===== config.mk =====
export PLATFORM = asap7
export DESIGN_NAME = l1_port_arbiter_flat
export DESIGN_NICKNAME = d
export VERILOG_FILES = /design/src/rtl/l1_port_arbiter_if.sv /design/src/rtl/l1_port_arbiter.sv /design/src/flat_wrapper.sv
export SDC_FILE = /design/constraint.sdc
export NUM_CORES = 1
export LEC_CHECK = 0
export BUFFER_PORTS_ARGS = -buffer_cell BUFx2_ASAP7_75t_R
export CAP_MARGIN = 40
export CORE_AREA = 1 1 25.4 25.6
export CORNER = TC
export CTS_CLUSTER_SIZE = 20
export DETAILED_ROUTE_END_ITERATION = 10
export DIE_AREA = 0 0 26.4 26.6
export SLEW_MARGIN = 20
export SYNTH_ARGS = -nofsm -noshare
export SYNTH_HDL_FRONTEND = slang
export SYNTH_SLANG_ARGS = --single-unit

===== constraint.sdc =====
# times in ps, capacitances in fF
create_clock -name ap_clk -period 318 [get_ports ap_clk]
set_input_delay 31.8 -clock ap_clk [delete_from_list [all_inputs] [get_ports ap_clk]]
set_output_delay 31.8 -clock ap_clk [all_outputs]
set_load 0.5 [all_outputs]

===== src/rtl/l1_port_arbiter_if.sv =====
// L1 AXI master bundle (32-bit addr/data, single ID) between the port arbiter and the tile L1 slave.
// Handshakes: a transfer happens on a rising clk edge where VALID and READY are both high; a source
// holds VALID and its payload stable until that edge, and READY may change freely.
interface l1_port_arbiter_if;
  logic        arvalid;
  logic        arready;
  logic [31:0] araddr;
  logic [7:0]  arlen;
  logic [2:0]  arsize;
  logic        rvalid;
  logic        rready;
  logic [31:0] rdata;
  logic        rlast;
  logic        rid;
  logic        awvalid;
  logic        awready;
  logic [31:0] awaddr;
  logic [7:0]  awlen;
  logic [2:0]  awsize;
  logic        wvalid;
  logic        wready;
  logic [31:0] wdata;
  logic [3:0]  wstrb;
  logic        wlast;
  logic        bvalid;
  logic        bready;
  logic        bid;

  modport master (
    output arvalid, araddr, arlen, arsize, rready,
    output awvalid, awaddr, awlen, awsize, wvalid, wdata, wstrb, wlast, bready,
    input  arready, rvalid, rdata, rlast, rid, awready, wready, bvalid, bid
  );

  modport slave (
    input  arvalid, araddr, arlen, arsize, rready,
    input  awvalid, awaddr, awlen, awsize, wvalid, wdata, wstrb, wlast, bready,
    output arready, rvalid, rdata, rlast, rid, awready, wready, bvalid, bid
  );
endinterface


===== src/rtl/l1_port_arbiter.sv =====
// l1_port_arbiter: round-robin sharing of one L1 AXI master among N_REQ task units, in-order owner FIFOs.
// Define L1_ARB_PERF_EN to enable the saturating perf_rd_stall counter; otherwise it is tied to 0.
module l1_port_arbiter #(
  parameter int N_REQ       = 4,
  parameter int OUTSTANDING = 4,
  parameter int IDX_W       = $clog2(N_REQ)
) (
  input  logic                             ap_clk,
  input  logic                             ap_rst,
  input  logic [N_REQ-1:0]                 req_arvalid,
  input  logic [N_REQ*32-1:0]              req_araddr,
  input  logic [N_REQ*8-1:0]               req_arlen,
  input  logic [N_REQ*3-1:0]               req_arsize,
  output logic [N_REQ-1:0]                 req_arready,
  output logic [N_REQ-1:0]                 req_rvalid,
  output logic [31:0]                      req_rdata,
  output logic                             req_rlast,
  input  logic [N_REQ-1:0]                 req_rready,
  input  logic [N_REQ-1:0]                 req_awvalid,
  input  logic [N_REQ*32-1:0]              req_awaddr,
  input  logic [N_REQ*8-1:0]               req_awlen,
  input  logic [N_REQ*3-1:0]               req_awsize,
  output logic [N_REQ-1:0]                 req_awready,
  input  logic [N_REQ-1:0]                 req_wvalid,
  input  logic [N_REQ*32-1:0]              req_wdata,
  input  logic [N_REQ*4-1:0]               req_wstrb,
  input  logic [N_REQ-1:0]                 req_wlast,
  output logic [N_REQ-1:0]                 req_wready,
  output logic [N_REQ-1:0]                 req_bvalid,
  input  logic [N_REQ-1:0]                 req_bready,
  l1_port_arbiter_if.master                m_axi_l1_V,
  output logic [31:0]                      perf_rd_stall,
  output logic                             dbg_ar_state,
  output logic                             dbg_aw_state,
  output logic [IDX_W-1:0]                 dbg_rd_ptr,
  output logic [IDX_W-1:0]                 dbg_wr_ptr,
  output logic [$clog2(OUTSTANDING+1)-1:0] dbg_rd_count,
  output logic [$clog2(OUTSTANDING+1)-1:0] dbg_wr_count
);

  localparam int PTR_W = (OUTSTANDING > 1) ? $clog2(OUTSTANDING) : 1;
  localparam int CNT_W = $clog2(OUTSTANDING + 1);

  localparam logic [0:0] AR_IDLE = 1'b0;
  localparam logic [0:0] AR_HOLD = 1'b1;
  localparam logic [0:0] AW_IDLE = 1'b0;
  localparam logic [0:0] AW_HOLD = 1'b1;

  function automatic logic [IDX_W-1:0] circ(input logic [IDX_W-1:0] base, input int off);
    int s;
    s = int'(base) + off;
    if (s >= N_REQ) s = s - N_REQ;
    return IDX_W'(s);
  endfunction

  function automatic logic [PTR_W-1:0] ptr_inc(input logic [PTR_W-1:0] p);
    return (p == PTR_W'(OUTSTANDING - 1)) ? '0 : p + PTR_W'(1);
  endfunction

  logic [0:0]       ar_state, aw_state;
  logic [IDX_W-1:0] rd_ptr, wr_ptr;
  logic [IDX_W-1:0] ar_hold_idx, aw_hold_idx;
  logic [IDX_W-1:0] ar_win, aw_win;
  logic             ar_sel, aw_sel, ar_hs, aw_hs;

  logic [IDX_W-1:0] rd_own [OUTSTANDING];
  logic [IDX_W-1:0] wr_own [OUTSTANDING];
  logic [PTR_W-1:0] rd_wp, rd_rp, wr_wp, wr_rp;
  logic [CNT_W-1:0] rd_count, wr_count;
  logic             rd_full, rd_empty, wr_full, wr_empty;
  logic [IDX_W-1:0] rd_head, wr_head;
  logic             r_rready, r_pop, b_bready, b_pop;

  assign rd_full  = (rd_count == CNT_W'(OUTSTANDING));
  assign rd_empty = (rd_count == '0);
  assign wr_full  = (wr_count == CNT_W'(OUTSTANDING));
  assign wr_empty = (wr_count == '0);
  assign rd_head  = rd_own[rd_rp];
  assign wr_head  = wr_own[wr_rp];

  // Scanning from the far end lets the lowest circular offset from the pointer win.
  always_comb begin
    ar_win = ar_hold_idx;
    ar_sel = 1'b0;
    if (ar_state == AR_HOLD) begin
      ar_sel = req_arvalid[ar_hold_idx];
    end else if (!rd_full) begin
      for (int k = N_REQ - 1; k >= 0; k--) begin
        if (req_arvalid[circ(rd_ptr, k)]) begin
          ar_win = circ(rd_ptr, k);
          ar_sel = 1'b1;
        end
      end
    end
  end

  always_comb begin
    aw_win = aw_hold_idx;
    aw_sel = 1'b0;
    if (aw_state == AW_HOLD) begin
      aw_sel = req_awvalid[aw_hold_idx] & req_wvalid[aw_hold_idx];
    end else if (!wr_full) begin
      for (int k = N_REQ - 1; k >= 0; k--) begin
        if (req_awvalid[circ(wr_ptr, k)] && req_wvalid[circ(wr_ptr, k)]) begin
          aw_win = circ(wr_ptr, k);
          aw_sel = 1'b1;
        end
      end
    end
  end

  assign ar_hs = ar_sel & m_axi_l1_V.arready;
  // AW and W are accepted only together so a write never splits across owners.
  assign aw_hs = aw_sel & m_axi_l1_V.awready & m_axi_l1_V.wready;

  assign m_axi_l1_V.arvalid = ar_sel;
  assign m_axi_l1_V.araddr  = req_araddr[int'(ar_win)*32 +: 32];
  assign m_axi_l1_V.arlen   = req_arlen[int'(ar_win)*8 +: 8];
  assign m_axi_l1_V.arsize  = req_arsize[int'(ar_win)*3 +: 3];

  assign m_axi_l1_V.awvalid = aw_sel;
  assign m_axi_l1_V.awaddr  = req_awaddr[int'(aw_win)*32 +: 32];
  assign m_axi_l1_V.awlen   = req_awlen[int'(aw_win)*8 +: 8];
  assign m_axi_l1_V.awsize  = req_awsize[int'(aw_win)*3 +: 3];
  assign m_axi_l1_V.wvalid  = aw_sel;
  assign m_axi_l1_V.wdata   = req_wdata[int'(aw_win)*32 +: 32];
  assign m_axi_l1_V.wstrb   = req_wstrb[int'(aw_win)*4 +: 4];
  assign m_axi_l1_V.wlast   = req_wlast[aw_win];

  always_comb begin
    req_arready = '0;
    req_awready = '0;
    if (ar_sel) req_arready[ar_win] = m_axi_l1_V.arready;
    if (aw_sel) req_awready[aw_win] = m_axi_l1_V.awready & m_axi_l1_V.wready;
  end
  assign req_wready = req_awready;

  // Responses come back in issue order, so the FIFO head always names the owner.
  assign r_rready           = !rd_empty && req_rready[rd_head];
  assign b_bready           = !wr_empty && req_bready[wr_head];
  assign m_axi_l1_V.rready  = r_rready;
  assign m_axi_l1_V.bready  = b_bready;
  assign r_pop              = m_axi_l1_V.rvalid & r_rready & m_axi_l1_V.rlast;
  assign b_pop              = m_axi_l1_V.bvalid & b_bready;
  assign req_rdata          = m_axi_l1_V.rdata;
  assign req_rlast          = m_axi_l1_V.rlast;

  always_comb begin
    req_rvalid = '0;
    req_bvalid = '0;
    if (!rd_empty) req_rvalid[rd_head] = m_axi_l1_V.rvalid;
    if (!wr_empty) req_bvalid[wr_head] = m_axi_l1_V.bvalid;
  end

  always_ff @(posedge ap_clk) begin
    if (ar_hs) rd_own[rd_wp] <= ar_win;
    if (aw_hs) wr_own[wr_wp] <= aw_win;
  end

  always_ff @(posedge ap_clk) begin
    if (ap_rst) begin
      ar_state    <= AR_IDLE;
      ar_hold_idx <= '0;
      rd_ptr      <= '0;
      rd_wp       <= '0;
      rd_rp       <= '0;
      rd_count    <= '0;
    end else begin
      if (ar_hs) begin
        ar_state <= AR_IDLE;
        rd_ptr   <= circ(ar_win, 1);
        rd_wp    <= ptr_inc(rd_wp);
      end else if (ar_sel) begin
        ar_state    <= AR_HOLD;
        ar_hold_idx <= ar_win;
      end
      if (r_pop) rd_rp <= ptr_inc(rd_rp);
      if (ar_hs && !r_pop) rd_count <= rd_count + CNT_W'(1);
      else if (!ar_hs && r_pop) rd_count <= rd_count - CNT_W'(1);
    end
  end

  always_ff @(posedge ap_clk) begin
    if (ap_rst) begin
      aw_state    <= AW_IDLE;
      aw_hold_idx <= '0;
      wr_ptr      <= '0;
      wr_wp       <= '0;
      wr_rp       <= '0;
      wr_count    <= '0;
    end else begin
      if (aw_hs) begin
        aw_state <= AW_IDLE;
        wr_ptr   <= circ(aw_win, 1);
        wr_wp    <= ptr_inc(wr_wp);
      end else if (aw_sel) begin
        aw_state    <= AW_HOLD;
        aw_hold_idx <= aw_win;
      end
      if (b_pop) wr_rp <= ptr_inc(wr_rp);
      if (aw_hs && !b_pop) wr_count <= wr_count + CNT_W'(1);
      else if (!aw_hs && b_pop) wr_count <= wr_count - CNT_W'(1);
    end
  end

`ifdef L1_ARB_PERF_EN
  logic [31:0] stall_cnt;
  always_ff @(posedge ap_clk) begin
    if (ap_rst) begin
      stall_cnt <= '0;
    end else if ((|req_arvalid) && !ar_hs && (stall_cnt != 32'hFFFF_FFFF)) begin
      stall_cnt <= stall_cnt + 32'd1;
    end
  end
  assign perf_rd_stall = stall_cnt;
`else
  assign perf_rd_stall = 32'd0;
`endif

  // Single-ID, in-order slave: returned IDs carry no information.
  logic unused_ids;
  assign unused_ids = m_axi_l1_V.rid ^ m_axi_l1_V.bid;

  assign dbg_ar_state = ar_state;
  assign dbg_aw_state = aw_state;
  assign dbg_rd_ptr   = rd_ptr;
  assign dbg_wr_ptr   = wr_ptr;
  assign dbg_rd_count = rd_count;
  assign dbg_wr_count = wr_count;

endmodule


===== src/flat_wrapper.sv =====
// flat-port wrapper written by rule: the top's interface ports become plain ports
module l1_port_arbiter_flat 
#(
  parameter int N_REQ       = 4,
  parameter int OUTSTANDING = 4,
  parameter int IDX_W       = $clog2(N_REQ)
)
  (ap_clk, ap_rst, req_arvalid, req_araddr, req_arlen, req_arsize, req_arready, req_rvalid, req_rdata, req_rlast, req_rready, req_awvalid, req_awaddr, req_awlen, req_awsize, req_awready, req_wvalid, req_wdata, req_wstrb, req_wlast, req_wready, req_bvalid, req_bready, perf_rd_stall, dbg_ar_state, dbg_aw_state, dbg_rd_ptr, dbg_wr_ptr, dbg_rd_count, dbg_wr_count, m_axi_l1_V_arvalid, m_axi_l1_V_araddr, m_axi_l1_V_arlen, m_axi_l1_V_arsize, m_axi_l1_V_rready, m_axi_l1_V_awvalid, m_axi_l1_V_awaddr, m_axi_l1_V_awlen, m_axi_l1_V_awsize, m_axi_l1_V_wvalid, m_axi_l1_V_wdata, m_axi_l1_V_wstrb, m_axi_l1_V_wlast, m_axi_l1_V_bready, m_axi_l1_V_arready, m_axi_l1_V_rvalid, m_axi_l1_V_rdata, m_axi_l1_V_rlast, m_axi_l1_V_rid, m_axi_l1_V_awready, m_axi_l1_V_wready, m_axi_l1_V_bvalid, m_axi_l1_V_bid);
  l1_port_arbiter_if m_axi_l1_V_i ();
  input  logic ap_clk;
  input  logic ap_rst;
  input  logic [N_REQ-1:0] req_arvalid;
  input  logic [N_REQ*32-1:0] req_araddr;
  input  logic [N_REQ*8-1:0] req_arlen;
  input  logic [N_REQ*3-1:0] req_arsize;
  output logic [N_REQ-1:0] req_arready;
  output logic [N_REQ-1:0] req_rvalid;
  output logic [31:0] req_rdata;
  output logic req_rlast;
  input  logic [N_REQ-1:0] req_rready;
  input  logic [N_REQ-1:0] req_awvalid;
  input  logic [N_REQ*32-1:0] req_awaddr;
  input  logic [N_REQ*8-1:0] req_awlen;
  input  logic [N_REQ*3-1:0] req_awsize;
  output logic [N_REQ-1:0] req_awready;
  input  logic [N_REQ-1:0] req_wvalid;
  input  logic [N_REQ*32-1:0] req_wdata;
  input  logic [N_REQ*4-1:0] req_wstrb;
  input  logic [N_REQ-1:0] req_wlast;
  output logic [N_REQ-1:0] req_wready;
  output logic [N_REQ-1:0] req_bvalid;
  input  logic [N_REQ-1:0] req_bready;
  output logic [31:0] perf_rd_stall;
  output logic dbg_ar_state;
  output logic dbg_aw_state;
  output logic [IDX_W-1:0] dbg_rd_ptr;
  output logic [IDX_W-1:0] dbg_wr_ptr;
  output logic [$clog2(OUTSTANDING+1)-1:0] dbg_rd_count;
  output logic [$clog2(OUTSTANDING+1)-1:0] dbg_wr_count;
  output wire logic [$bits(m_axi_l1_V_i.arvalid)-1:0] m_axi_l1_V_arvalid;
  output wire logic [$bits(m_axi_l1_V_i.araddr)-1:0] m_axi_l1_V_araddr;
  output wire logic [$bits(m_axi_l1_V_i.arlen)-1:0] m_axi_l1_V_arlen;
  output wire logic [$bits(m_axi_l1_V_i.arsize)-1:0] m_axi_l1_V_arsize;
  output wire logic [$bits(m_axi_l1_V_i.rready)-1:0] m_axi_l1_V_rready;
  output wire logic [$bits(m_axi_l1_V_i.awvalid)-1:0] m_axi_l1_V_awvalid;
  output wire logic [$bits(m_axi_l1_V_i.awaddr)-1:0] m_axi_l1_V_awaddr;
  output wire logic [$bits(m_axi_l1_V_i.awlen)-1:0] m_axi_l1_V_awlen;
  output wire logic [$bits(m_axi_l1_V_i.awsize)-1:0] m_axi_l1_V_awsize;
  output wire logic [$bits(m_axi_l1_V_i.wvalid)-1:0] m_axi_l1_V_wvalid;
  output wire logic [$bits(m_axi_l1_V_i.wdata)-1:0] m_axi_l1_V_wdata;
  output wire logic [$bits(m_axi_l1_V_i.wstrb)-1:0] m_axi_l1_V_wstrb;
  output wire logic [$bits(m_axi_l1_V_i.wlast)-1:0] m_axi_l1_V_wlast;
  output wire logic [$bits(m_axi_l1_V_i.bready)-1:0] m_axi_l1_V_bready;
  input wire logic [$bits(m_axi_l1_V_i.arready)-1:0] m_axi_l1_V_arready;
  input wire logic [$bits(m_axi_l1_V_i.rvalid)-1:0] m_axi_l1_V_rvalid;
  input wire logic [$bits(m_axi_l1_V_i.rdata)-1:0] m_axi_l1_V_rdata;
  input wire logic [$bits(m_axi_l1_V_i.rlast)-1:0] m_axi_l1_V_rlast;
  input wire logic [$bits(m_axi_l1_V_i.rid)-1:0] m_axi_l1_V_rid;
  input wire logic [$bits(m_axi_l1_V_i.awready)-1:0] m_axi_l1_V_awready;
  input wire logic [$bits(m_axi_l1_V_i.wready)-1:0] m_axi_l1_V_wready;
  input wire logic [$bits(m_axi_l1_V_i.bvalid)-1:0] m_axi_l1_V_bvalid;
  input wire logic [$bits(m_axi_l1_V_i.bid)-1:0] m_axi_l1_V_bid;
  assign m_axi_l1_V_arvalid = m_axi_l1_V_i.arvalid;
  assign m_axi_l1_V_araddr = m_axi_l1_V_i.araddr;
  assign m_axi_l1_V_arlen = m_axi_l1_V_i.arlen;
  assign m_axi_l1_V_arsize = m_axi_l1_V_i.arsize;
  assign m_axi_l1_V_rready = m_axi_l1_V_i.rready;
  assign m_axi_l1_V_awvalid = m_axi_l1_V_i.awvalid;
  assign m_axi_l1_V_awaddr = m_axi_l1_V_i.awaddr;
  assign m_axi_l1_V_awlen = m_axi_l1_V_i.awlen;
  assign m_axi_l1_V_awsize = m_axi_l1_V_i.awsize;
  assign m_axi_l1_V_wvalid = m_axi_l1_V_i.wvalid;
  assign m_axi_l1_V_wdata = m_axi_l1_V_i.wdata;
  assign m_axi_l1_V_wstrb = m_axi_l1_V_i.wstrb;
  assign m_axi_l1_V_wlast = m_axi_l1_V_i.wlast;
  assign m_axi_l1_V_bready = m_axi_l1_V_i.bready;
  assign m_axi_l1_V_i.arready = m_axi_l1_V_arready;
  assign m_axi_l1_V_i.rvalid = m_axi_l1_V_rvalid;
  assign m_axi_l1_V_i.rdata = m_axi_l1_V_rdata;
  assign m_axi_l1_V_i.rlast = m_axi_l1_V_rlast;
  assign m_axi_l1_V_i.rid = m_axi_l1_V_rid;
  assign m_axi_l1_V_i.awready = m_axi_l1_V_awready;
  assign m_axi_l1_V_i.wready = m_axi_l1_V_wready;
  assign m_axi_l1_V_i.bvalid = m_axi_l1_V_bvalid;
  assign m_axi_l1_V_i.bid = m_axi_l1_V_bid;
  l1_port_arbiter #(.N_REQ(N_REQ), .OUTSTANDING(OUTSTANDING), .IDX_W(IDX_W)) u_core (.ap_clk(ap_clk), .ap_rst(ap_rst), .req_arvalid(req_arvalid), .req_araddr(req_araddr), .req_arlen(req_arlen), .req_arsize(req_arsize), .req_arready(req_arready), .req_rvalid(req_rvalid), .req_rdata(req_rdata), .req_rlast(req_rlast), .req_rready(req_rready), .req_awvalid(req_awvalid), .req_awaddr(req_awaddr), .req_awlen(req_awlen), .req_awsize(req_awsize), .req_awready(req_awready), .req_wvalid(req_wvalid), .req_wdata(req_wdata), .req_wstrb(req_wstrb), .req_wlast(req_wlast), .req_wready(req_wready), .req_bvalid(req_bvalid), .req_bready(req_bready), .m_axi_l1_V(m_axi_l1_V_i), .perf_rd_stall(perf_rd_stall), .dbg_ar_state(dbg_ar_state), .dbg_aw_state(dbg_aw_state), .dbg_rd_ptr(dbg_rd_ptr), .dbg_wr_ptr(dbg_wr_ptr), .dbg_rd_count(dbg_rd_count), .dbg_wr_count(dbg_wr_count));
endmodule

==> results.txt, run 1 <==
status: finished with violations
failing checks: negative setup slack
xor/xnor cell area share of the yosys netlist: 0.882%
Starting Density: 21.5%
top_reg_cell synth: DFFHQNx1
WL M3: 3250 µm
uppermost routed layer: M6
total power: 3.74 mW
FFs w/ async S/R, synth: 0%
crit path launch: u_core.dbg_wr_ptr[0]
first-pass GRT wire length: 9320 µm
slowest CP cell: DFFHQNx1
vias in the first global route: 15.3k
routed wl M4: 1200 µm
nets: 2469
cell area after synthesis: 127 µm²
crit start category: flip-flop
area delta synth->final: 59.3%
PortBufs: 680
reg2reg path depth: 11
ratio of cells with drive above 1 in the final layout: 66.3%
chip width: 26.4 µm
top cell type by total area after synthesis: OA211x2
clk root buf: BUFx8
DR DRC count: 0
adder-cell share of the synthesized area: 0%
die area: 702 µm²
Final Cell Area: 203 µm²
compound-gate portion of the synthesized area: 48.4%
share of the synthesized area in the top cell type: 16.3%
H-tree depth: 2
min cycle time layout: 447 ps
LEAKAGE: 198 nW
drt first pass iters: 5
Seq cells post-synth: 44
core footprint: 592 µm²
row count: 90
crit-path cells: BUFx6f -> BUFx3 -> NOR2x2 -> OR4x1 -> OA21x2 -> AOI21x1 -> BUFx6f -> OAI21x1 -> BUFx6f -> BUFx12f -> BUFx4 -> AO21x1 -> OA21x2 -> BUFx2
WP data arrival: 416 ps
DR vias: 16.9k
top-count cell post-synth: AND3x1
RSZ-0062 raised after global routing: yes
Synth Instances: 1209
Synth cell types: 37
f_max: 2240 MHz
Post-synth top cells: AND3x1 (207), BUFx2 (194), OA211x2 (178)
cell repeated most along the worst path: BUFx6f
Fin. Hold Viols: 0
YS warnings: 1
worst vdd ir: 4880 µV
sequential share of the synthesized area: 10.1%
Crit path max-delay family: buffers and inverters
Hold Path Depth: 2
Antenna Nets Post-Route: 0
wire length per cell: 3.30 µm
M2 WL: 1870 µm
# diodes: 0
largest net degree at the start of global routing: 48
maximum fanout along the worst path: 8
CP peak stage delay: 55 ps
Vert. Die Dim: 26.6 µm
syn avg cell area: 0.105 µm²
final number of setup-violating endpoints: 153
Simple-Gate Fraction of Synth Area: 26.1%
vias per cell: 8.06
total grt overflow: 0
Reg clk slew, reported paths: 20 ps
CP required: 286 ps
CTS tree: built
Worst Skew: 3.27 ps
Total Routed Length: 6930 µm
worst setup path class: reg2out
ranking of synthesized cells by area: OA211x2 (16%), AND3x1 (14%), BUFx2 (11%), DFFHQNx1 (10%), AO221x1 (9.4%)
Post-DP Area: 182 µm²
Worst R2R Start: u_core.dbg_wr_ptr[0]
routability congestion estimate from global placement: 0.649
number of max-cap violations: 0
Final HPWL DP: 5330 µm
clock sink count: 44
TritonCTS Buffers: 5
final worst slack: -129 ps
kind of end point of the critical path: output port
gr usage total: 10.7%
Iteration-0 DRC Markers: 618
clk buf depth: 2
DP Worst Slack: -76.5 ps
crit path buf inv count: 7
Hold Path Class: in2reg
Critical Path Stages: 14
final slew viol count: 0
Slew @ Worst Pin: 157 ps
hold path start: ap_rst
worst skew pair latency: 50 ps
main combinational cell family by area after synthesis: compound AO/OA/AOI/OAI gates
period utilization: 141%
Ports: 779
Max-Slew Margin vs Limit: 50.9%
PD cells: 18400 nW/µm²
-- area by class of cell --
class | instances | area [µm²]
flip-flops and latches | 44 | 12.8
tie cells | 32 | 1.40
repair buffers | 893 | 82.7
fillers | 2701 | 389
multi-input cells | 905 | 97.3
clock inverters | 2 | 0.437
inverters | 34 | 1.62
clock buffers | 6 | 1.31
well taps | 180 | 5.25
-- layer usage --
metal	global-route usage, %	up-vias
M2	19.3	8420
M4	6.01	444
M3	21.7	2017
M7	0	-
M5	5.58	18
M6	0.106	0
M1	-	5993
-- repair_timing --
action | in CTS | in global routing
pin swaps | 39 | 90
setup buffers | 22 | 25
resized for setup | 110 | 146
cloned | 20 | 21
hold buffers | 0 | 0
setup endpoints to repair | 153 | 163
-- worst reg2reg max path: stages (launching register included) --
cell and delay, ps:
DFFHQNx1 54, BUFx6f 25, AND3x1 20, AOI21x1 20, NOR2x1 13, OR4x1 41, BUFx6f 25, OAI21x1 25
BUFx3 30, BUFx6f 25, AND3x1 31, OA31x2 28
-- where the power goes --
group / leakage [nW] / switching [mW] / internal [mW]
clock: 2.21 / 0.0659 / 0.0898
sequential: 9.87 / 0.0379 / 0.241
combinational: 186 / 1.36 / 1.95
-- path summary, 6_finish.rpt --
path | slack [ps] | to
min | 10 | u_core.rd_wp[0]
max reg2reg | -29 | u_core.dbg_wr_ptr[1]
min reg2reg | 55 | u_core.rd_own[0][1]
max | -129 | m_axi_l1_V_awaddr[6]
-- registers in the layout, summed over array words and instances, names as in the netlist, named ones only --
register and flops:
u_core.dbg_rd_ptr 2, u_core.rd_wp 2, u_core.dbg_wr_count 3, u_core.rd_own 8, u_core.wr_wp 2, u_core.dbg_aw_state 1
u_core.dbg_rd_count 3, u_core.dbg_ar_state 1, u_core.ar_hold_idx 2, u_core.wr_rp 2, u_core.aw_hold_idx 2, u_core.rd_rp 2
u_core.wr_own 8, u_core.dbg_wr_ptr 2
-- logic make-up (layout without fill, tap and decap cells) --
| group | count (synthesis) | after routing |
|---|---|---|
| DFF | 44 | 44 |
| and+or+nand+nor | 366 | 366 |
| other | 1 | 32 |
| xor gates and xnor gates | 7 | 7 |
| buffers and inverters | 259 | 935 |
| AOI/OAI and AO/OA | 532 | 532 |
-- through the flow --
stage / hold WS (ps) / std cells / util (%) / setup TNS (ps)
after global routing: 11.4 / 2096 / 34.3 / -17645
after floorplan: 47.9 / 1240 / - / -2960
final: 9.80 / 2096 / 34.3 / -16293
after global placement: 55.2 / 2002 / 30.7 / -7779
after detailed placement: 54.6 / 2002 / 30.7 / -7997
after CTS: 10.6 / 2052 / 32.6 / -15104
-- cell usage in the layout (no fill, tap or decap), types with 7 or more instances in the layout --
master,Yosys,final
AO211x2,7,7
AO221x1,82,82
OR3x1,12,12
AOI211x1,8,8
BUFx6f,1,54
AOI21x1,14,14
INVx1,30,27
OAI21x1,14,14
TIELOx1,1,32
BUFx4f,1,11
DFFHQNx1,44,43
AND3x1,207,201
BUFx3,29,191
OR4x1,51,51
NAND2x1,37,35
BUFx2,194,583
OA211x2,178,178
OR2x2,7,7
BUFx12f,0,35
AO21x1,108,106
OA21x2,108,108
AND2x2,33,30
Note: power is estimated with default switching activity, not from simulation.
==> run 2, diff against run 1 <==
==> constraint.sdc (replaced) <==
# times in ps, capacitances in fF
create_clock -name ap_clk -period 318 [get_ports ap_clk]
set_input_delay 15.9 -clock ap_clk [delete_from_list [all_inputs] [get_ports ap_clk]]
set_output_delay 15.9 -clock ap_clk [all_outputs]
set_load 0.5 [all_outputs]
==> run 2 against run 1 <==
Effect of this change: the run still ends with negative setup slack unresolved; register-to-register slack got worse by 21 ps; fmax rose by 3.1%; worst hold slack got worse by 2.2 ps; clock skew fell by 0.90 ps; count of clock-buffer cells in the layout rose by 1; non-clock buffer count fell by 4; core utilization fell by 0.63 points.
==> results.txt, run 2 (synthesis results as in run 1) <==
area delta synth->final: 56.3%
Total Routed Length: 6670 µm (-3.7%)
die area: 702 µm² (unchanged)
worst skew pair latency: 48 ps (-2 ps)
Top Registers: u_core.rd_own: 8 flops, u_core.wr_own: 8 flops
clock sink count: 44 (unchanged)
Ports: 779 (unchanged)
period utilization: 136% (-4.2 points)
Final Cell Area: 199 µm² (-1.8%)
Reg clk slew, reported paths: 18 ps (-3 ps)
clk root buf: BUFx8
drt first pass iters: 5 (unchanged)
FILL cells: 2716 (+0.56%)
routability congestion estimate from global placement: 0.615 (-5.2%)
kind of end point of the critical path: output port
CTS tree: built
Fin. Hold Viols: 0 (unchanged)
vias in the first global route: 15.6k (+2.4%)
Iteration-0 DRC Markers: 658 (+6.5%)
gr usage total: 10.6% (-0.11 points)
row count: 90 (unchanged)
total power: 3.59 mW (-4.0%)
setup tns final: -14053 ps (+2240 ps)
Post-DP Area: 182 µm² (+0.45%)
ratio of cells with drive above 1 in the final layout: 66.0% (-0.26 points)
first-pass GRT wire length: 9280 µm (-0.50%)
most frequent cells in the layout: BUFx2 (598), AND3x1 (204), OA211x2 (178), BUFx3 (172), OA21x2 (108)
Vert. Die Dim: 26.6 µm (unchanged)
Hold Path Class: in2reg
RSZ-0062 raised after global routing: yes
core footprint: 592 µm² (unchanged)
DR DRC count: 0 (unchanged)
WP data arrival: 418 ps (+3 ps)
final slew viol count: 0 (unchanged)
wire length per cell: 3.19 µm (-3.5%)
TritonCTS Buffers: 5 (unchanged)
Slew @ Worst Pin: 152 ps (-4.95 ps)
PortBufs: 680 (unchanged)
DR vias: 16.6k (-1.5%)
f_max: 2300 MHz (+3.1%)
Final HPWL DP: 5210 µm (-2.2%)
Worst Skew: 2.37 ps (-0.900 ps)
M2 usage: 18.6% (-0.64 points)
GRT M3 Usage: 22.3% (+0.64 points)
most common cell after layout, fill and taps aside: BUFx2
DP Worst Slack: -63.4 ps (+13.1 ps)
nets: 2466 (-0.12%)
# diodes: 0 (unchanged)
H-tree depth: 2 (unchanged)
busiest grt layer: M3
CP required: 302 ps (+16 ps)
number of max-cap violations: 0 (unchanged)
WHS: 7.58 ps (-2.22 ps)
non-filler cells, final: 2093 (-0.14%)
status: finished with violations
Starting Density: 21.5% (unchanged)
crit start category: flip-flop
worst vdd ir: 4070 µV (-17%)
Antenna Nets Post-Route: 0 (unchanged)
LEAKAGE: 191 nW (-3.3%)
clk buf depth: 2 (unchanged)
M4 Usage GRT: 5.60% (-0.41 points)
failing checks: negative setup slack
PD cells: 18000 nW/µm² (-2.2%)
min cycle time layout: 434 ps (-13.3 ps)
final design utilization: 33.6% (-0.63 points)
vias per cell: 7.95 (-1.4%)
worst setup path class: reg2out
total grt overflow: 0 (unchanged)
largest net degree at the start of global routing: 57 (+19%)
chip width: 26.4 µm (unchanged)
maximum fanout along the worst path: 56 (+48)
final worst slack: -116 ps (+13.3 ps)
final number of setup-violating endpoints: 151 (-1.3%)
placed insts: 2016 (+0.70%)
Max-Slew Margin vs Limit: 52.4% (+1.5 points)
run 2: changes by cell type in the layout (fill, tap and decap cells not counted), moves of 2 or more:
cell	change
AND3x1	+3
NOR2x1	+2
BUFx2	+15
BUFx6f	+20
BUFx4	-4
AND3x4	-3
NOR2x2	-2
BUFx12f	-7
BUFx3	-19
BUFx16f	-5
BUFx24	-4
run 2: path summary, 6_finish.rpt:
check / start / depth (start not counted) / endpoint / slack, ps
setup / recovery: u_core.dbg_wr_ptr[0] / 9 / m_axi_l1_V_awlen[0] / -116
hold / removal: m_axi_l1_V_arready / 3 / u_core.rd_wp[0] / 8
setup reg to reg: u_core.dbg_wr_ptr[0] / 12 / u_core.dbg_wr_ptr[0] / -49
hold reg to reg: u_core.wr_own[0][1] / 1 / u_core.wr_own[0][1] / 54
run 2: area by class of cell:
type | count | area, µm² | area share (%)
clock inverter | 1 | 0.0729 | 0.0366
tie | 32 | 1.40 | 0.703
tap | 180 | 5.25 | 2.64
inverter | 34 | 1.62 | 0.813
multi-input combinational | 906 | 97.0 | 48.7
sequential | 44 | 12.8 | 6.45
clock buffer | 7 | 1.15 | 0.579
timing repair buffer | 889 | 79.7 | 40.0
run 2: where the power goes:
group / internal, mW / switching (mW) / total, mW
Combinational: 1.84 / 1.34 / 3.18
Clock: 0.0712 / 0.0567 / 0.128
Sequential: 0.242 / 0.0367 / 0.279
run 2: per-layer routing:
metal  vias to the layer above  share of wire [%]  wire length (µm)
M6                           0               0.30                20
M5                          24                8.5               564
M4                         413                 17              1120
M7                           -                  0                 0
M1                        5989                  -                 -
M2                        8289                 27              1810
M3                        1920                 47              3160
run 2: timing repair:
| action | in CTS | in global routing |
|---|---|---|
| hold buffers | 1 | 0 |
| gates resized for setup | 212 | 49 |
| pin swaps | 108 | 102 |
| hold endpoints to repair | 3 | 0 |
| setup buffers | 25 | 10 |
| gates cloned | 35 | 3 |
| endpoints found under the setup margin | 157 | 161 |
run 2: worst max-delay path: stages, from the launching register on:
cell and delay [ps]:
DFFHQNx1 69, AND3x1 35, AOI21x1 17, OA21x2 29, AO21x2 41, BUFx12f 30
OA211x2 54, AO21x1 27, OA21x2 25, BUFx2 19
